This run uses the ASAP7 PDK with modified .lib files. The gates' delay, capacitance and power values were changed, so the results differ from those of the original ASAP7. The other PDK files (.lef, .gds, wire RC) are unchanged.

[config.mk]
export PLATFORM = asap7
export DESIGN_NAME = legv8_multicycle_ctrl
export DESIGN_NICKNAME = d
export VERILOG_FILES = /design/src/rtl/legv8_multicycle_ctrl.sv
export SDC_FILE = /design/constraint.sdc
export NUM_CORES = 1
export LEC_CHECK = 0
export BUFFER_PORTS_ARGS = -buffer_cell BUFx4_ASAP7_75t_R
export CAP_MARGIN = 20
export CORE_ASPECT_RATIO = 2
export CORE_MARGIN = 1
export CORE_UTILIZATION = 54
export CORNER = WC
export DETAILED_ROUTE_END_ITERATION = 6
export GPL_TIMING_DRIVEN = 0
export PLACE_DENSITY = 0.81
export RECOVER_POWER = 25
export SLEW_MARGIN = 40
export SYNTH_ARGS = -nofsm -noshare
export SYNTH_HDL_FRONTEND = slang
export SYNTH_SLANG_ARGS = --single-unit
export WC_NLDM_LIB_FILES = /design/modified/asap7sc7p5t_AO_RVT_SS_nldm_211120.lib /design/modified/asap7sc7p5t_INVBUF_RVT_SS_nldm_220122.lib /design/modified/asap7sc7p5t_OA_RVT_SS_nldm_211120.lib /design/modified/asap7sc7p5t_SIMPLE_RVT_SS_nldm_211120.lib /design/modified/asap7sc7p5t_SEQ_RVT_SS_nldm_220123.lib
[constraint.sdc]
# times in ps, capacitances in fF
create_clock -name clk -period 700 [get_ports clk]
set_input_delay 70 -clock clk [delete_from_list [all_inputs] [get_ports clk]]
set_output_delay 70 -clock clk [all_outputs]
set_load 2 [all_outputs]
[src/rtl/legv8_multicycle_ctrl.sv]
// Multicycle LEGv8 control FSM: sequences fetch/decode/exec/mem/write-back over one shared memory port.
// Define LEGV8_CTRL_PERF_EN to add the cycle_cnt / instr_cnt performance counters.
module legv8_multicycle_ctrl #(
   parameter int MEM_TIMEOUT = 16
) (
   input  logic        clk,
   input  logic        reset,
   input  logic [31:0] instr,
   input  logic        zero,
   input  logic        mem_ready,
   output logic        mem_req,
   output logic        mem_we,
   output logic        mem_isel,
   output logic        ir_write,
   output logic        pc_write,
   output logic        pc_src,
   output logic        reg_write,
   output logic        reg2loc,
   output logic        alu_src,
   output logic [3:0]  alu_op,
   output logic        mem_to_reg,
   output logic [1:0]  ext_sel,
   output logic        illegal
`ifdef LEGV8_CTRL_PERF_EN
   ,
   output logic [31:0] cycle_cnt,
   output logic [31:0] instr_cnt
`endif
);

   typedef enum logic [2:0] {
      S_RST, S_FETCH, S_DECODE, S_EXEC, S_MEM, S_WB, S_TRAP
   } state_t;

   typedef enum logic [3:0] {
      C_ILL, C_B, C_CBZ, C_LDUR, C_STUR, C_ADD, C_SUB, C_AND, C_ORR
   } class_t;

   localparam logic [3:0] ALU_AND   = 4'b0000;
   localparam logic [3:0] ALU_ORR   = 4'b0001;
   localparam logic [3:0] ALU_ADD   = 4'b0010;
   localparam logic [3:0] ALU_SUB   = 4'b0110;
   localparam logic [3:0] ALU_PASSB = 4'b0111;

   localparam int TW = (MEM_TIMEOUT > 1) ? $clog2(MEM_TIMEOUT) : 1;
   localparam logic [TW-1:0] TMO_LAST = TW'(MEM_TIMEOUT - 1);

   // fetch_en, br_en and cbz_en are the state-derived halves of the strobes
   // that must also see mem_ready / zero in the same cycle.
   typedef struct packed {
      logic       mem_req;
      logic       mem_we;
      logic       mem_isel;
      logic       fetch_en;
      logic       pc_src;
      logic       br_en;
      logic       cbz_en;
      logic       reg_write;
      logic       reg2loc;
      logic       alu_src;
      logic [3:0] alu_op;
      logic       mem_to_reg;
      logic [1:0] ext_sel;
      logic       illegal;
   } ctrl_t;

   state_t        state_reg, state_next;
   class_t        class_reg, class_next;
   ctrl_t         ctrl_reg, ctrl_next;
   logic [TW-1:0] tmo_reg, tmo_next;
   logic [10:0]   opcode_reg;
   logic          waiting;
   logic          unused_instr_bits;

   assign unused_instr_bits = ^instr[20:0];

   function automatic class_t decode_op(input logic [10:0] op);
      class_t c;
      c = C_ILL;
      if (op[10:5] == 6'b000101)       c = C_B;
      else if (op[10:3] == 8'hB4)      c = C_CBZ;
      else begin
         case (op)
            11'h7C2: c = C_LDUR;
            11'h7C0: c = C_STUR;
            11'h458: c = C_ADD;
            11'h658: c = C_SUB;
            11'h450: c = C_AND;
            11'h550: c = C_ORR;
            default: c = C_ILL;
         endcase
      end
      return c;
   endfunction

   function automatic ctrl_t ctrl_for(input state_t s, input class_t c);
      ctrl_t o;
      o = '0;
      case (s)
         S_FETCH: begin
            o.mem_req  = 1'b1;
            o.mem_isel = 1'b1;
            o.fetch_en = 1'b1;
         end
         S_EXEC: begin
            case (c)
               C_ADD: o.alu_op = ALU_ADD;
               C_SUB: o.alu_op = ALU_SUB;
               C_AND: o.alu_op = ALU_AND;
               C_ORR: o.alu_op = ALU_ORR;
               C_LDUR, C_STUR: begin
                  o.alu_op  = ALU_ADD;
                  o.alu_src = 1'b1;
                  o.ext_sel = 2'b11;
               end
               C_CBZ: begin
                  o.alu_op  = ALU_PASSB;
                  o.reg2loc = 1'b1;
                  o.ext_sel = 2'b10;
                  o.pc_src  = 1'b1;
                  o.cbz_en  = 1'b1;
               end
               C_B: begin
                  o.ext_sel = 2'b01;
                  o.pc_src  = 1'b1;
                  o.br_en   = 1'b1;
               end
               default: ;
            endcase
         end
         S_MEM: begin
            o.mem_req = 1'b1;
            o.mem_we  = (c == C_STUR);
         end
         S_WB: begin
            o.reg_write  = 1'b1;
            o.mem_to_reg = (c == C_LDUR);
         end
         S_TRAP: o.illegal = 1'b1;
         default: ;
      endcase
      return o;
   endfunction

   assign waiting = ctrl_reg.mem_req & ~mem_ready;

   always_comb begin
      state_next = state_reg;
      class_next = class_reg;
      tmo_next   = '0;
      case (state_reg)
         S_RST:    state_next = S_FETCH;
         S_FETCH:  if (mem_ready) state_next = S_DECODE;
         S_DECODE: begin
            class_next = decode_op(opcode_reg);
            state_next = (class_next == C_ILL) ? S_TRAP : S_EXEC;
         end
         S_EXEC: begin
            case (class_reg)
               C_LDUR, C_STUR: state_next = S_MEM;
               C_CBZ, C_B:     state_next = S_FETCH;
               default:        state_next = S_WB;
            endcase
         end
         S_MEM:    if (mem_ready) state_next = (class_reg == C_LDUR) ? S_WB : S_FETCH;
         S_WB:     state_next = S_FETCH;
         S_TRAP:   state_next = S_TRAP;
         default:  state_next = S_RST;
      endcase
      // A completing access never reaches this branch, so completion beats the timeout.
      if (waiting) begin
         if (tmo_reg == TMO_LAST) state_next = S_TRAP;
         else                     tmo_next = tmo_reg + 1'b1;
      end
      ctrl_next = ctrl_for(state_next, class_next);
   end

   always_ff @(posedge clk) begin
      if (reset) begin
         state_reg  <= S_RST;
         class_reg  <= C_ILL;
         ctrl_reg   <= '0;
         tmo_reg    <= '0;
         opcode_reg <= '0;
      end else begin
         state_reg <= state_next;
         class_reg <= class_next;
         ctrl_reg  <= ctrl_next;
         tmo_reg   <= tmo_next;
         if (ir_write) opcode_reg <= instr[31:21];
      end
   end

   assign mem_req    = ctrl_reg.mem_req;
   assign mem_we     = ctrl_reg.mem_we;
   assign mem_isel   = ctrl_reg.mem_isel;
   assign ir_write   = ctrl_reg.fetch_en & mem_ready;
   assign pc_write   = (ctrl_reg.fetch_en & mem_ready) | ctrl_reg.br_en | (ctrl_reg.cbz_en & zero);
   assign pc_src     = ctrl_reg.pc_src;
   assign reg_write  = ctrl_reg.reg_write;
   assign reg2loc    = ctrl_reg.reg2loc;
   assign alu_src    = ctrl_reg.alu_src;
   assign alu_op     = ctrl_reg.alu_op;
   assign mem_to_reg = ctrl_reg.mem_to_reg;
   assign ext_sel    = ctrl_reg.ext_sel;
   assign illegal    = ctrl_reg.illegal;

`ifdef LEGV8_CTRL_PERF_EN
   logic [31:0] cycle_cnt_reg, instr_cnt_reg;
   logic        retire;

   assign retire = (state_next == S_FETCH) &&
                   (state_reg == S_EXEC || state_reg == S_MEM || state_reg == S_WB);

   always_ff @(posedge clk) begin
      if (reset) begin
         cycle_cnt_reg <= '0;
         instr_cnt_reg <= '0;
      end else if (state_reg != S_TRAP) begin
         cycle_cnt_reg <= cycle_cnt_reg + 32'd1;
         if (retire) instr_cnt_reg <= instr_cnt_reg + 32'd1;
      end
   end

   assign cycle_cnt = cycle_cnt_reg;
   assign instr_cnt = instr_cnt_reg;
`endif

endmodule

[asap7_excerpts/config.mk]
# Excerpt of asap7/config.mk
# A value set with ?= is a default, which the design's own settings replace.
export DONT_USE_CELLS          = *x1p*_ASAP7* *xp*_ASAP7*
export DONT_USE_CELLS          += SDF* ICG*
export IO_PLACER_H             ?= M4
export IO_PLACER_V             ?= M5
export PLACE_DENSITY ?= 0.60
export MIN_ROUTING_LAYER       ?= M2
export MIN_CLK_ROUTING_LAYER   ?= M4
export MAX_ROUTING_LAYER       ?= M7
[asap7_excerpts/tech.lef]
# Excerpt of asap7/lef/asap7_tech_1x_201209.lef
LAYER M2
  TYPE ROUTING ;
  DIRECTION HORIZONTAL ;
  WIDTH 0.018 ;
  PITCH 0.045 0.036 ;
END M2
LAYER M3
  TYPE ROUTING ;
  DIRECTION VERTICAL ;
  PITCH 0.036 ;
  WIDTH 0.018 ;
END M3
LAYER M4
  TYPE ROUTING ;
  DIRECTION HORIZONTAL ;
  PITCH 0.048 ;
  WIDTH 0.024 ;
END M4
LAYER M5
  TYPE ROUTING ;
  DIRECTION VERTICAL ;
  PITCH 0.048 ;
  WIDTH 0.024 ;
END M5
LAYER M6
  TYPE ROUTING ;
  DIRECTION HORIZONTAL ;
  PITCH 0.064 ;
  WIDTH 0.032 ;
END M6
LAYER M7
  TYPE ROUTING ;
  DIRECTION VERTICAL ;
  PITCH 0.064 ;
  WIDTH 0.032 ;
  TYPE ROUTING ;
  DIRECTION VERTICAL ;
END M7
# Excerpt of asap7/lef/asap7sc7p5t_28_R_1x_220121a.lef
SITE asap7sc7p5t
  CLASS CORE ;
  SIZE 0.054 BY 0.270 ;
END asap7sc7p5t
[asap7_excerpts/setRC.tcl]
# Excerpt of asap7/setRC.tcl
# Resistance in kohm and capacitance in fF, per um of wire. Final timing uses extracted values instead.
set_layer_rc -layer M2 -resistance 4.62311E-02 -capacitance 1.84542E-01
set_layer_rc -layer M3 -resistance 3.63251E-02 -capacitance 1.53955E-01
set_layer_rc -layer M4 -resistance 2.03083E-02 -capacitance 1.89434E-01
set_layer_rc -layer M5 -resistance 1.93005E-02 -capacitance 1.71593E-01
set_layer_rc -layer M6 -resistance 1.18619E-02 -capacitance 1.76146E-01
set_layer_rc -layer M7 -resistance 1.25311E-02 -capacitance 1.47030E-01
set_wire_rc -signal -resistance 3.23151E-02 -capacitance 1.73323E-01
set_wire_rc -clock -resistance 5.13971E-02 -capacitance 1.44549E-01
[asap7_excerpts/modified/cells.lib]
/* modified .lib (not the original values) */
/* Excerpt of the modified library that the flow read. It holds, for a selection of cell families,
   the type with the most total area after synthesis of the first run. It also covers part of the
   worst setup path after layout of the first run. Some of that path's arcs have their delay table,
   with only the index points near the path's slews and loads. The other tables are samples, cut to
   their first index points. Units and nominal conditions, the same in each file, are given once.
   Everything else is left out. */
/* /design/modified/asap7sc7p5t_AO_RVT_SS_nldm_211120.lib (modified) */
library (asap7sc7p5t_AO_RVT_SS_nldm_211120) {
  delay_model : table_lookup;
  capacitive_load_unit (1,ff);
  leakage_power_unit : "1pW";
  time_unit : "1ps";
  voltage_unit : "1V";
  nom_voltage : 0.63;
  lu_table_template (delay_template_7x7_x1) {
    variable_1 : input_net_transition;
    variable_2 : total_output_net_capacitance;
  }
  cell (AO21x1_ASAP7_75t_R) {
    area : 0.08748;
    leakage_power () {
      value : 1164.77;
    }
    pin (Y) {
      direction : output;
      function : "(A1 * A2) + (B)";
      max_capacitance : 46.08;
      timing () {
        related_pin : "A1";
        timing_sense : positive_unate;
        timing_type : combinational;
        cell_rise (delay_template_7x7_x1) {
          index_1 ("5, 10, 20");
          index_2 ("0.72, 1.44");
          values ( \
            "20.8508, 25.2878", \
            "21.9178, 26.3574", \
            "23.9816, 28.3921" \
          );
        }
      }
    }
    pin (A1) {
      direction : input;
      capacitance : 0.751179;
    }
    pin (A2) {
      direction : input;
      capacitance : 0.771248;
    }
    pin (B) {
      direction : input;
      capacitance : 0.772546;
    }
  }
}
/* /design/modified/asap7sc7p5t_INVBUF_RVT_SS_nldm_220122.lib (modified) */
library (asap7sc7p5t_INVBUF_RVT_SS_nldm_211120) {
  lu_table_template (delay_template_7x7_x1) {
    variable_1 : input_net_transition;
    variable_2 : total_output_net_capacitance;
  }
  cell (BUFx2_ASAP7_75t_R) {
    area : 0.0729;
    leakage_power () {
      value : 1621.87;
    }
    pin (Y) {
      direction : output;
      function : "A";
      max_capacitance : 92.16;
    }
    pin (A) {
      direction : input;
      capacitance : 0.754685;
    }
  }
  cell (BUFx3_ASAP7_75t_R) {
    area : 0.08748;
    pin (Y) {
      direction : output;
      function : "A";
      max_capacitance : 92.16;
      timing () {
        related_pin : "A";
        timing_sense : positive_unate;
        timing_type : combinational;
        cell_rise (delay_template_7x7_x1) {
          index_1 ("10, 20, 40");
          index_2 ("2.88, 5.76");
          values ( \
            "30.9438, 38.5865", \
            "35.1999, 42.832", \
            "42.8932, 50.4909" \
          );
        }
      }
    }
    pin (A) {
      direction : input;
      capacitance : 0.875683;
    }
  }
  cell (INVx1_ASAP7_75t_R) {
    area : 0.04374;
    leakage_power () {
      value : 643.514;
    }
    pin (Y) {
      direction : output;
      function : "!A";
      max_capacitance : 46.08;
      timing () {
        related_pin : "A";
        timing_sense : negative_unate;
        timing_type : combinational;
        cell_rise (delay_template_7x7_x1) {
          index_1 ("40, 80");
          index_2 ("1.44, 2.88, 5.76");
          values ( \
            "24.1436, 33.2152, 49.8121", \
            "32.4014, 44.9316, 63.4847" \
          );
        }
      }
    }
    pin (A) {
      direction : input;
      capacitance : 0.850786;
    }
  }
}
/* /design/modified/asap7sc7p5t_OA_RVT_SS_nldm_211120.lib (modified) */
library (asap7sc7p5t_OA_RVT_SS_nldm_211120) {
  lu_table_template (delay_template_7x7_x1) {
    variable_1 : input_net_transition;
    variable_2 : total_output_net_capacitance;
  }
  power_lut_template (power_template_7x7_x1) {
    variable_1 : input_transition_time;
    variable_2 : total_output_net_capacitance;
  }
  cell (OA211x2_ASAP7_75t_R) {
    area : 0.11664;
    leakage_power () {
      value : 3187.5;
    }
    pin (Y) {
      direction : output;
      function : "(A1 * B * C) + (A2 * B * C)";
      max_capacitance : 92.16;
      internal_power () {
        related_pin : "C";
        when : "(!A1 * A2 * B)";
        rise_power (power_template_7x7_x1) {
          index_1 ("5, 10");
          index_2 ("1.44, 2.88");
          values ( \
            "0.191791, 0.196817", \
            "0.19089, 0.19593" \
          );
        }
      }
    }
    pin (A1) {
      direction : input;
      capacitance : 0.529446;
    }
    pin (A2) {
      direction : input;
      capacitance : 0.563242;
    }
    pin (B) {
      direction : input;
      capacitance : 0.426982;
    }
    pin (C) {
      direction : input;
      capacitance : 0.438933;
    }
  }
  cell (OA31x2_ASAP7_75t_R) {
    area : 0.2187;
    pin (Y) {
      direction : output;
      function : "(A1 * B1) + (A2 * B1) + (A3 * B1)";
      max_capacitance : 92.16;
      timing () {
        related_pin : "A1";
        timing_sense : positive_unate;
        timing_type : combinational;
        cell_rise (delay_template_7x7_x1) {
          index_1 ("10, 20, 40, 80");
          index_2 ("1.44, 2.88");
          values ( \
            "52.4896, 60.623", \
            "56.4253, 64.5716", \
            "65.3544, 73.4272", \
            "81.4519, 89.6315" \
          );
        }
      }
    }
    pin (A1) {
      direction : input;
      capacitance : 0.960746;
    }
    pin (A2) {
      direction : input;
      capacitance : 0.965729;
    }
    pin (A3) {
      direction : input;
      capacitance : 1.17479;
    }
    pin (B1) {
      direction : input;
      capacitance : 0.545405;
    }
  }
}
/* /design/modified/asap7sc7p5t_SIMPLE_RVT_SS_nldm_211120.lib (modified) */
library (asap7sc7p5t_SIMPLE_RVT_SS_nldm_211120) {
  lu_table_template (delay_template_7x7_x1) {
    variable_1 : input_net_transition;
    variable_2 : total_output_net_capacitance;
  }
  power_lut_template (power_template_7x7_x1) {
    variable_1 : input_transition_time;
    variable_2 : total_output_net_capacitance;
  }
  cell (AND2x2_ASAP7_75t_R) {
    area : 0.08748;
    leakage_power () {
      value : 2461.72;
    }
    pin (Y) {
      direction : output;
      function : "(A * B)";
      max_capacitance : 92.16;
      internal_power () {
        related_pin : "B";
        rise_power (power_template_7x7_x1) {
          index_1 ("5, 10, 20");
          index_2 ("1.44, 2.88, 5.76");
          values ( \
            "0.158287, 0.165184, 0.171309", \
            "0.156351, 0.162791, 0.169084", \
            "0.152303, 0.158267, 0.164209" \
          );
        }
      }
    }
    pin (A) {
      direction : input;
      capacitance : 0.460921;
    }
    pin (B) {
      direction : input;
      capacitance : 0.5051;
    }
  }
  cell (AND4x1_ASAP7_75t_R) {
    area : 0.10206;
    pin (Y) {
      direction : output;
      function : "(A * B * C * D)";
      max_capacitance : 46.08;
      timing () {
        related_pin : "B";
        timing_sense : positive_unate;
        timing_type : combinational;
        cell_rise (delay_template_7x7_x1) {
          index_1 ("40, 80");
          index_2 ("1.44, 2.88");
          values ( \
            "61.3765, 73.425", \
            "70.6796, 83.0309" \
          );
        }
      }
    }
    pin (A) {
      direction : input;
      capacitance : 0.569653;
    }
    pin (B) {
      direction : input;
      capacitance : 0.526269;
    }
    pin (C) {
      direction : input;
      capacitance : 0.522528;
    }
    pin (D) {
      direction : input;
      capacitance : 0.542275;
    }
  }
  cell (NAND2x1_ASAP7_75t_R) {
    area : 0.08748;
    leakage_power () {
      value : 1019.9;
    }
    pin (Y) {
      direction : output;
      function : "(!A) + (!B)";
      max_capacitance : 46.08;
      timing () {
        related_pin : "A";
        timing_sense : negative_unate;
        timing_type : combinational;
        cell_rise (delay_template_7x7_x1) {
          index_1 ("5, 10, 20");
          index_2 ("0.72, 1.44, 2.88");
          values ( \
            "23.701, 31.2163, 45.9302", \
            "26.3044, 33.8842, 48.6592", \
            "31.9059, 39.4397, 54.2151" \
          );
        }
      }
    }
    pin (A) {
      direction : input;
      capacitance : 0.934148;
    }
    pin (B) {
      direction : input;
      capacitance : 0.933688;
    }
  }
  cell (NOR2x1_ASAP7_75t_R) {
    area : 0.08748;
    leakage_power () {
      value : 1068.5;
    }
    pin (Y) {
      direction : output;
      function : "(!A * !B)";
      max_capacitance : 46.08;
      timing () {
        related_pin : "A";
        timing_sense : negative_unate;
        timing_type : combinational;
        cell_rise (delay_template_7x7_x1) {
          index_1 ("5, 10");
          index_2 ("0.72, 1.44, 2.88");
          values ( \
            "19.9409, 26.5906, 39.7447", \
            "22.2748, 28.9738, 42.182" \
          );
        }
      }
    }
    pin (A) {
      direction : input;
      capacitance : 1.20346;
    }
    pin (B) {
      direction : input;
      capacitance : 1.22324;
    }
  }
  cell (OR3x1_ASAP7_75t_R) {
    area : 0.08748;
    leakage_power () {
      value : 973.409;
    }
    pin (Y) {
      direction : output;
      function : "(A) + (B) + (C)";
      max_capacitance : 46.08;
    }
    pin (A) {
      direction : input;
      capacitance : 0.757867;
    }
    pin (B) {
      direction : input;
      capacitance : 0.705046;
    }
    pin (C) {
      direction : input;
      capacitance : 0.705765;
    }
  }
  cell (OR3x2_ASAP7_75t_R) {
    area : 0.10206;
    pin (Y) {
      direction : output;
      function : "(A) + (B) + (C)";
      max_capacitance : 92.16;
      timing () {
        related_pin : "B";
        timing_sense : positive_unate;
        timing_type : combinational;
        cell_rise (delay_template_7x7_x1) {
          index_1 ("40, 80");
          index_2 ("2.88, 5.76, 11.52");
          values ( \
            "35.5696, 44.0848, 60.7078", \
            "44.1871, 52.7334, 69.4537" \
          );
        }
      }
    }
    pin (A) {
      direction : input;
      capacitance : 0.758641;
    }
    pin (B) {
      direction : input;
      capacitance : 0.702089;
    }
    pin (C) {
      direction : input;
      capacitance : 0.742848;
    }
  }
  cell (TIELOx1_ASAP7_75t_R) {
    area : 0.04374;
    leakage_power () {
      value : 1.69819;
    }
    pin (L) {
      direction : output;
      function : "0";
    }
  }
  cell (XOR2x2_ASAP7_75t_R) {
    area : 0.16038;
    leakage_power () {
      value : 3752.34;
    }
    pin (Y) {
      direction : output;
      function : "(A * !B) + (!A * B)";
      max_capacitance : 92.16;
      timing () {
        related_pin : "A";
        timing_sense : positive_unate;
        timing_type : combinational;
        when : "!B";
        cell_rise (delay_template_7x7_x1) {
          index_1 ("5, 10, 20");
          index_2 ("1.44, 2.88");
          values ( \
            "27.2131, 32.2431", \
            "28.4131, 33.4323", \
            "30.4802, 35.4992" \
          );
        }
      }
    }
    pin (A) {
      direction : input;
      capacitance : 1.13532;
    }
    pin (B) {
      direction : input;
      capacitance : 1.20755;
    }
  }
}
/* /design/modified/asap7sc7p5t_SEQ_RVT_SS_nldm_220123.lib (modified) */
library (asap7sc7p5t_SEQ_RVT_SS_nldm_220123) {
  lu_table_template (delay_template_7x7) {
    variable_1 : input_net_transition;
    variable_2 : total_output_net_capacitance;
  }
  power_lut_template (passive_power_template_7x1) {
    variable_1 : input_transition_time;
  }
  cell (DFFHQNx1_ASAP7_75t_R) {
    area : 0.2916;
    leakage_power () {
      value : 2613.04;
    }
    pin (QN) {
      direction : output;
      function : "IQN";
      max_capacitance : 46.08;
      timing () {
        related_pin : "CLK";
        timing_sense : non_unate;
        timing_type : rising_edge;
        cell_fall (delay_template_7x7) {
          index_1 ("40, 80, 160");
          index_2 ("2.88, 5.76, 11.52");
          values ( \
            "106.695, 126.513, 158.956", \
            "117.745, 137.561, 170.015", \
            "133.26, 153.078, 185.568" \
          );
        }
      }
    }
    pin (CLK) {
      direction : input;
      capacitance : 0.558298;
      internal_power () {
        when : "(!D * !QN)";
        fall_power (passive_power_template_7x1) {
          index_1 ("5, 10");
          values ( \
            "0.726596, 0.72321" \
          );
        }
      }
    }
    pin (D) {
      direction : input;
      capacitance : 0.655908;
    }
    ff (IQN,IQNN) {
      clocked_on : "CLK";
      next_state : "!D";
    }
  }
}
# results with the modified .lib
# Use of the excerpt's cells after synthesis of the first run
# cell_type n total_area_um2
set synth_cell_usage {}
lappend synth_cell_usage {DFFHQNx1 37 10.789}
lappend synth_cell_usage {AND2x2 23 2.012}
lappend synth_cell_usage {OA211x2 15 1.750}
lappend synth_cell_usage {INVx1 34 1.487}
lappend synth_cell_usage {AO21x1 15 1.312}
lappend synth_cell_usage {AND4x1 10 1.021}
lappend synth_cell_usage {OR3x1 10 0.875}
lappend synth_cell_usage {BUFx2 11 0.802}
lappend synth_cell_usage {NAND2x1 9 0.787}
lappend synth_cell_usage {NOR2x1 7 0.612}
lappend synth_cell_usage {XOR2x2 3 0.481}
lappend synth_cell_usage {OA31x2 1 0.219}
lappend synth_cell_usage {OR3x2 1 0.102}
lappend synth_cell_usage {BUFx3 1 0.087}
lappend synth_cell_usage {TIELOx1 1 0.044}
lappend synth_cell_usage {{types not in the excerpt (17)} 52 5.949}
lappend synth_cell_usage {total 230 28.329}

# Worst setup path after layout of the first run, arc by arc
# With extracted wires. A load is pins plus wire; the timer also models wire resistance, so a delay can differ from the table's value at that load.
dict set report layout_launch {
  path_kind {register to register}
  launch_clk_at_ps 104.4
}
# cell_type pins edge_in_out wire_delay_in_ps input_transition_ps fanout output_load_fF cell_delay_ps t_out_ps
set layout_path_arcs {}
lappend layout_path_arcs {DFFHQNx1 {CLK -> QN} {rise -> fall} 0.0 68.6 4 2.89 114.6 219.0}
lappend layout_path_arcs {INVx1 {A -> Y} {fall -> rise} 0.1 57.4 3 2.60 36.2 255.4}
lappend layout_path_arcs {AND4x2 {C -> Y} {rise -> rise} 0.1 45.9 5 4.50 81.2 336.6}
lappend layout_path_arcs {AND4x1 {B -> Y} {rise -> rise} 0.6 54.6 2 2.37 72.5 409.7}
lappend layout_path_arcs {OR3x2 {B -> Y} {rise -> rise} 0.1 51.9 4 4.22 41.9 451.8}
lappend layout_path_arcs {OA31x2 {A1 -> Y} {rise -> rise} 0.2 32.5 2 1.52 62.5 514.5}
lappend layout_path_arcs {OA211x2 {A2 -> Y} {rise -> rise} 0.1 28.9 1 0.94 53.9 568.5}
lappend layout_path_arcs {BUFx3 {A -> Y} {rise -> rise} 0.1 26.6 8 5.65 44.7 613.4}
lappend layout_path_arcs {AND4x1 {A -> Y} {rise -> rise} 0.9 38.5 1 0.76 53.1 667.3}
dict set report layout_capture {
  arrival_time_ps 667.4
  t_required_ps 779.4
  setup_slack_ps 112.0
}

# results with the modified .lib
==> results of run 1 <==
==> worst register-to-register path, delay by kind of cell (launching register included) <==
family / cells / stage delay, ps
flip-flops: 1 / 115
buffers and inverters: 2 / 81
AND/OR/NAND/NOR: 4 / 250
AO/OA/AOI/OAI: 2 / 117
==> worst max-delay path by stage <==
stage                       start        end  slack (ps)  cells after the start
detailed placement  opcode_reg[9]    alu_src         132                      8
global route        opcode_reg[6]  alu_op[0]         101                      8
CTS                 opcode_reg[6]  alu_op[2]         116                      8
finish              opcode_reg[6]  alu_op[2]         112                      8
global placement    opcode_reg[9]    alu_src         134                      8
floorplan           opcode_reg[9]    alu_src         151                      8
==> power groups by stage <==
stage / logic [mW] / clock network, mW / registers, mW
after floorplan: 0.0285 / 0 / 0.0933
after global placement: 0.0366 / 0 / 0.0937
after detailed placement: 0.0368 / 0 / 0.0938
after CTS: 0.0370 / 0.0376 / 0.0904
after global routing: 0.0386 / 0.0395 / 0.0907
final: 0.0370 / 0.0374 / 0.0904
==> cell families (layout without fill, tap and decap cells) <==
logic type	after synthesis	in the layout
compound gates	53	53
other cells	1	1
flops	37	37
simple gates	87	87
buf+inv	47	86
xor+xnor	5	5
==> routing by layer <==
| layer | vias up | track usage |
|---|---|---|
| M7 | - | 0 |
| M4 | 12 | 0.0329 |
| M1 | 866 | - |
| M3 | 71 | 0.202 |
| M6 | 0 | 0 |
| M5 | 0 | 0.0254 |
| M2 | 1052 | 0.105 |
==> cells in the final DEF, fill, tap and decap left out, types with 9 or more instances in the layout <==
cell and instances:
AND4x1 10, DFFHQNx1 37, BUFx2 18, AO21x1 15, OR3x1 10, NAND2x1 9
AND2x2 23, AND3x1 16, BUFx4 30, INVx1 34, OA211x2 15
==> metrics by stage <==
stage,util,setup WS (ps),cells
detailed placement,0.662,132,334
finish,0.677,112,343
global placement,0.662,134,334
CTS,0.677,116,343
floorplan,-,151,230
global route,0.677,101,343
==> final cells by class <==
cell class / count / share of cell area
multi-input cells: 145 / 0.436
tie cells: 1 / 0.00127
flip-flops and latches: 37 / 0.314
repair buffers: 31 / 0.0914
well taps: 74 / 0.0629
plain buffers: 13 / 0.0302
clock buffers: 7 / 0.0178
inverters: 34 / 0.0433
clock inverters: 1 / 0.00212
==> impl_metrics.toml, run 1 <==
[status]
outcome = "finished, final reports clean"

[placed_design]
place_area_sq_um = 33.5
port_buffers = 30
gp_congestion = 0.527
hpwl_microns = 431

[setup_path]
crit_buf_inv = 2
r2r_cells = 8
critical_path.top_delay_family = "simple AND/OR/NAND/NOR gates"
cp_common_cell = "AND4x1"
r2r-start = "opcode_reg[6]"
r2r_end = "alu_op[2]"
cpMaxStageDelayCell = "DFFHQNx1"
arrival_ps = 667
crit_path_max_incr_delay_ps = 115
cp_max_fo = 8
r2r_slack_ps = 112
worst_setup_path_start_kind = "flop"
required_ps = 779
setup.worst_path.class = "reg2reg"
path_cells = "INVx1 -> AND4x2 -> AND4x1 -> OR3x2 -> OA31x2 -> OA211x2 -> BUFx3 -> AND4x1"
cp-end-kind = "flop"

[route]
avgViaCountPerCell = 5.83
dr.first_iter.drc_count = 53
highest_layer = "M5"
m3_wirelength_microns = 312
m2_length_microns = 142
drc = 0
wl_microns = 504
wl_per_cell_microns = 1.47
firstDrtPassIters = 3
vias = 2001
ant_nets = 0
wl_m4_microns = 37

[synthesis]
ys_seq_area_frac = 0.381
synth-seq-cells = 37
synthTopCellsByArea = "DFFHQNx1 (38%), AND2x2 (7.1%), OA211x2 (6.2%)"
synth_adder_area_share = 0
synth_top_flop_cell = "DFFHQNx1"
yosys.area.top_type_share = 0.381
synth-compound-area-share = 0.207
synth_xor_area_frac = 0.0283
syn_area_per_cell_sq_um = 0.123
async_reset_ff_frac = 0
synthCells = 230
ys_types = 32
syn-num-nets = 266
yosys.area_share.simple = 0.293
synth_comb_area_leader = "simple AND/OR/NAND/NOR gates"
yosysWarningCount = 1
yosys.area.top_type = "DFFHQNx1"
syn_area_sq_um = 28.3
post-synth-top-count-cell = "DFFHQNx1"
synth_common_cells = "DFFHQNx1 (37), INVx1 (34), AND2x2 (23), AND3x1 (16)"

[hold_path]
min_from = "reset"
hold-path-endpoint = "class_reg[2]"
hold_path_depth = 3
min_path_type = "in2reg"

[cts]
cts_root_buffer = "BUFx2"
postCtsSetupBuffers = 0
htreeDepth = 2
clk_path_buf_depth = 2
cts.sink_count = 37
ctsHoldBuffers = 1
clkSlewWorstSetupHoldPaths_ps = 69
clk_latency_ps = 104
cts_tree = "done"
cts_buffers = 5
ctsResizeCount = 0

[grt]
grt_pass1_wl_microns = 853
grt_max_degree = 12
grt_pass1_vias = 2028
grt_overflow = 0
grt_use_total = 0.0776

[layout]
diodes = 0
multi_input_area_sq_um = 15.0
nets = 304
layout-drive-gt1-share = 0.405
regArea_sq_um = 10.8
syn_to_final_growth_pct = 21.1
largest_register_ffs = 11
fillers = 287
design_area_sq_um = 34.3

[sta]
tns_ps = 0
setup_viol = 0
period_minus_slack_ps = 588
rsz0062_at_grt = "false"
worstMarginPinSlew_ps = 148
fin_skew_ps = 10.7
slew_violations = 0
max_freq_mhz = 1700
period_share = 0.840
whs_ps = 29.4
hold_viol = 0
slew_headroom = 0.538

[floorplanning]
die_h_microns = 12.2
initial_core_util = 0.559
die_area_sq_um = 87.2
die_x_microns = 7.12
core_region_area_sq_um = 50.7
ioPinCount = 53
rows = 37

[pwr]
power.switching_mw = 0.0385
swShare = 0.234
internal-power_mw = 0.126
p_comb_frac = 0.224
powerDensity_nw_per_um2 = 4800
total_power_mw = 0.165
power_frac_seq = 0.549
p_leak_nw = 446
ir_worst_vdd_mv = 2.29
clockPowerShare = 0.227

[run]
cap_violations = 0
No activity file was read; power rests on OpenSTA's default activity.
==> run 2: changes to the inputs <==
--- a/config.mk
+++ b/config.mk
@@ -5,15 +5,16 @@
 export SDC_FILE = /design/constraint.sdc
 export NUM_CORES = 1
 export LEC_CHECK = 0
+export ABC_AREA = 1
 export BUFFER_PORTS_ARGS = -buffer_cell BUFx4_ASAP7_75t_R
 export CAP_MARGIN = 20
 export CORE_ASPECT_RATIO = 2
 export CORE_MARGIN = 1
-export CORE_UTILIZATION = 54
+export CORE_UTILIZATION = 55
 export CORNER = WC
 export DETAILED_ROUTE_END_ITERATION = 6
 export GPL_TIMING_DRIVEN = 0
-export PLACE_DENSITY = 0.81
+export PLACE_DENSITY = 0.82
 export RECOVER_POWER = 25
 export SLEW_MARGIN = 40
 export SYNTH_ARGS = -nofsm -noshare
==> constraint.sdc (replaced) <==
# times in ps, capacitances in fF
create_clock -name clk -period 610 [get_ports clk]
set_input_delay 61 -clock clk [delete_from_list [all_inputs] [get_ports clk]]
set_output_delay 61 -clock clk [all_outputs]
set_load 2 [all_outputs]
# results with the modified .lib
==> impl_metrics.toml, run 2 <==
[status]
outcome = "finished, final reports clean"

[sta]
fin_skew_ps = 12.3
hold_viol = 0
slew_violations = 0
worstMarginPinSlew_ps = 124
max_freq_mhz = 1740
fin_ws_ps = 35.3
period_share = 0.942
period_minus_slack_ps = 575
setup_viol = 0
slew_headroom = 0.611
tns_ps = 0
rsz0062_at_grt = "false"

[pwr]
total_power_mw = 0.210
p_comb_frac = 0.245
swShare = 0.243
p_leak_nw = 469
power_frac_seq = 0.500
ir_worst_vdd_mv = 3.64
powerDensity_nw_per_um2 = 5700
power.switching_mw = 0.0510
internal-power_mw = 0.158
clockPowerShare = 0.255

[layout]
final_cell_mix = "INVx1 (39), DFFHQNx1 (37), AND2x2 (30), BUFx4 (30), AND3x1 (18)"
diodes = 0
final_common_cell = "INVx1"
largest_register_ffs = 11
layout-drive-gt1-share = 0.435
syn_to_final_growth_pct = 20.2
fin_util = 0.685
nets = 329

[synthesis]
async_reset_ff_frac = 0
ys_seq_area_frac = 0.353
yosysWarningCount = 1
synth-seq-cells = 37
syn_area_per_cell_sq_um = 0.120
synth_common_cells = "INVx1 (39), DFFHQNx1 (37), AND2x2 (30), AND3x1 (18), AO21x1 (15)"
syn-num-nets = 291
syn_area_sq_um = 30.6
yosys.area.top_type = "DFFHQNx1"
synthTopCellsByArea = "DFFHQNx1 (35%), AND2x2 (8.6%), INVx1 (5.6%)"
post-synth-top-count-cell = "INVx1"
yosys.area.top_type_share = 0.353
synthCells = 255
ys_types = 33
synth_top_flop_cell = "DFFHQNx1"

[placed_design]
hpwl_microns = 447
place_ws_ps = 57.2
port_buffers = 30
gp_congestion = 0.528

[route]
drc = 0
wl_microns = 519
firstDrtPassIters = 4
dr.first_iter.drc_count = 24
wl_per_cell_microns = 1.40
ant_nets = 0
vias = 2066
avgViaCountPerCell = 5.58

[setup_path]
crit_path_max_incr_delay_ps = 128
path_cells = "INVx2 -> AND3x1 -> AND3x1 -> AOI21x1 -> AO21x1 -> NAND2x1 -> AND2x2 -> AND2x2 -> AND3x1"
required_ps = 693
arrival_ps = 657
cp_max_fo = 5
cpMaxStageDelayCell = "DFFHQNx1"
worst_setup_path_start_kind = "flop"
cp_common_cell = "AND3x1"
setup.worst_path.class = "reg2reg"
cp-end-kind = "flop"

[floorplanning]
die_area_sq_um = 91.3
initial_core_util = 0.569
die_h_microns = 12.5
ioPinCount = 53
die_x_microns = 7.27
core_region_area_sq_um = 53.7
rows = 38

[grt]
grt_pass1_wl_microns = 872
grt_max_degree = 13
grt_use_total = 0.0755
grt_pass1_vias = 2123
grt_overflow = 0

[cts]
clk_latency_ps = 108
ctsResizeCount = 0
cts_root_buffer = "BUFx2"
clk_path_buf_depth = 2
cts.sink_count = 37
cts_tree = "done"
clkSlewWorstSetupHoldPaths_ps = 74
cts_buffers = 5
htreeDepth = 2

[run]
cap_violations = 0

[hold_path]
min_path_type = "in2reg"
==> run 2: worst paths after layout <==
kind | from | cells after the start | slack, ps | endpoint
max | opcode_reg[8] | 9 | 35 | reg2loc
min | instr[26] | 2 | 20 | opcode_reg[5]
max reg2reg | opcode_reg[8] | 9 | 35 | reg2loc
min reg2reg | tmo_reg[0] | 1 | 108 | tmo_reg[0]
==> run 2: final cells by class <==
cell class | instances | area [sq um]
Tie cell | 1 | 0.0437
Clock buffer | 7 | 0.773
Sequential cell | 37 | 10.8
Inverter | 45 | 2.07
Buffer | 11 | 0.875
Timing Repair Buffer | 31 | 3.13
Clock inverter | 1 | 0.0729
Tap cell | 76 | 2.22
Fill cell | 293 | 16.9
Multi-Input combinational cell | 161 | 16.8
==> run 2: kinds of logic after synthesis <==
logic type             count (synthesis)  share of synthesized area
AOI/OAI and AO/OA                     55                      0.223
and+or+nand+nor                      106                      0.327
DFF                                   37                      0.353
buffers and inverters                 56                     0.0962
other                                  1                    0.00143
==> run 2: routing by layer <==
metal  vias to the layer above  wire (microns)  part of all wire  track usage
M7                           -               0                 0            0
M6                           0               0                 0            0
M5                           0              16             0.031       0.0292
M4                          19              30             0.058       0.0292
M3                          66             336              0.65        0.198
M2                        1076             136              0.26       0.0970
M1                         905               -                 -            -
==> run 2: critical path, delay by kind of cell, from the launching register on <==
kind	cells	cell delay, ps
compound gates	2	62
buf+inv	1	32
flops	1	128
simple gates	6	327
==> run 2: per-stage QoR <==
step                hold slack [ps]  instance area, sq um  instances
floorplan                      56.1                  30.6        255
global placement                110                  35.9        361
detailed placement              110                  35.9        361
CTS                            16.0                  36.8        370
global route                   10.9                  36.8        370
finish                         20.1                  36.8        370
==> run 2: power by group through the flow <==
stage               registers, mW  logic, mW  clock network [mW]
floorplan                   0.108     0.0412                   0
global placement            0.109     0.0511                   0
detailed placement          0.109     0.0514                   0
CTS                         0.105     0.0516              0.0536
global route                0.105     0.0533              0.0554
finish                      0.105     0.0515              0.0534
==> run 2: repair_timing <==
action	4_1_cts	5_1_grt
setup buffers	0	0
hold endpoints to repair	2	0
hold buffers	1	0
==> run 3: changes to the inputs <==
==> constraint.sdc (replaced) <==
# times in ps, capacitances in fF
create_clock -name clk -period 610 [get_ports clk]
set_input_delay 0 -clock clk [delete_from_list [all_inputs] [get_ports clk]]
set_output_delay 0 -clock clk [all_outputs]
set_load 2 [all_outputs]
# results with the modified .lib
==> impl_metrics.toml, run 3 (synthesis gave the netlist of run 2 again) <==
[sta]
rsz0062_at_grt = "false"
tns_ps = 0
slew_violations = 0
slew_headroom = 0.612
period_share = 0.941
fin_ws_ps = 36.0
period_minus_slack_ps = 574
whs_ps = 17.8
worstMarginPinSlew_ps = 124
hold_viol = 0
max_freq_mhz = 1740
setup_viol = 0
fin_skew_ps = 13.0

[cts]
cts_root_buffer = "BUFx2"
cts_tree = "done"
clk_latency_ps = 107
ctsResizeCount = 0
cts_buffers = 5
cts.sink_count = 37
htreeDepth = 2
clk_path_buf_depth = 2
clkSlewWorstSetupHoldPaths_ps = 77

[pwr]
powerDensity_nw_per_um2 = 5510
p_leak_nw = 490
ir_worst_vdd_mv = 3.66

[setup_path]
r2r_slack_ps = 36
crit_buf_inv = 1
critical_path_depth = 9
arrival_ps = 656
critical_path.top_delay_family = "simple AND/OR/NAND/NOR gates"
r2r_cells = 9
cp_max_fo = 5
setup.worst_path.class = "reg2reg"
r2r_end = "reg2loc"
r2r-start = "opcode_reg[8]"
crit_path_max_incr_delay_ps = 128
worst_setup_path_start_kind = "flop"
cp-end-kind = "flop"
cpMaxStageDelayCell = "DFFHQNx1"
required_ps = 692
cp_common_cell = "AND3x1"
path_cells = "INVx2 -> AND3x1 -> AND3x1 -> AOI21x1 -> AO21x1 -> NAND2x1 -> AND2x2 -> AND2x2 -> AND3x1"

[floorplanning]
rows = 38
initial_core_util = 0.569
die_area_sq_um = 91.3
core_region_area_sq_um = 53.7
die_x_microns = 7.27
ioPinCount = 53
die_h_microns = 12.5

[run]
cap_violations = 0

[layout]
layout-drive-gt1-share = 0.481
largest_register_ffs = 11
final_cell_mix = "BUFx2 (42), INVx1 (39), DFFHQNx1 (37), AND2x2 (30), BUFx4 (30)"
final_common_cell = "BUFx2"
syn_to_final_growth_pct = 26.4
nets = 355
fillers = 283
diodes = 0
instances_no_fill = 396

[placed_design]
hpwl_microns = 447
post-place-cells = 361
port_buffers = 30
place_ws_ps = 57.2
gp_congestion = 0.528

[route]
dr.first_iter.drc_count = 25
avgViaCountPerCell = 5.57
firstDrtPassIters = 4
wl_microns = 560
m2_length_microns = 149
drc = 0
m3_wirelength_microns = 355
vias = 2204
ant_nets = 0
wl_m4_microns = 34
wl_per_cell_microns = 1.41

[hold_path]
min_path_type = "in2reg"
min_from = "mem_ready"
hold_path_depth = 5
hold-path-endpoint = "mem_req"

[grt]
grt_pass1_vias = 2264
grt_overflow = 0
grt_use_total = 0.0805
grt_max_degree = 13
grt_pass1_wl_microns = 927

[status]
outcome = "finished, final reports clean"
## run 3: cell count changes in the layout (fill, tap and decap cells not counted), sizes merged
cell,before,now
BUF,49,75
## run 3: power breakdown
part           switching (mW)  internal [mW]
clock                  0.0235         0.0298
sequential            0.00431          0.100
combinational          0.0241         0.0307
total                  0.0519          0.161
## run 3: layout make-up
type,count,area (sq um),area share
Buffer,11,0.875,0.0226
Clock buffer,7,0.773,0.0200
Clock inverter,1,0.0729,0.00188
Inverter,45,2.07,0.0535
Multi-Input combinational cell,161,16.8,0.435
Sequential cell,37,10.8,0.279
Tap cell,76,2.22,0.0573
Tie cell,1,0.0437,0.00113
Timing Repair Buffer,57,5.03,0.130
## run 3: stage by stage
step            util  total power, mW  instance area [sq um]
3_5_place_dp   0.668            0.160                   35.9
5_1_grt        0.720            0.218                   38.7
2_1_floorplan      -            0.149                   30.6
3_3_place_gp   0.668            0.160                   35.9
4_1_cts        0.719            0.213                   38.6
6_report       0.720            0.213                   38.7
## run 3: metal layers
metal	GRT usage	vias up	share of wire
M1	-	957	-
M2	0.109	1153	0.27
M3	0.208	71	0.63
M4	0.0292	23	0.061
M5	0.0318	0	0.034
M6	0	0	0
M7	0	-	0
## run 3: worst max-delay path by stage
stage          endpoint  slack (ps)           start
2_1_floorplan   alu_src          89  opcode_reg[10]
3_3_place_gp    reg2loc          55   opcode_reg[8]
3_5_place_dp    reg2loc          57   opcode_reg[8]
4_1_cts         reg2loc          36   opcode_reg[8]
5_1_grt         reg2loc          13   opcode_reg[8]
6_report        reg2loc          36   opcode_reg[8]
## run 3: timing repair
action                                 in CTS  in global routing
setup buffers                               0                  0
endpoints found under the hold margin      25                  1
hold buffers                               26                  1
## run 3: tightest hold or removal path, delay by kind of cell
kind | cells | cell delay [ps]
buffers and inverters | 2 | 67
AOI/OAI and AO/OA | 2 | 51
and+or+nand+nor | 1 | 41
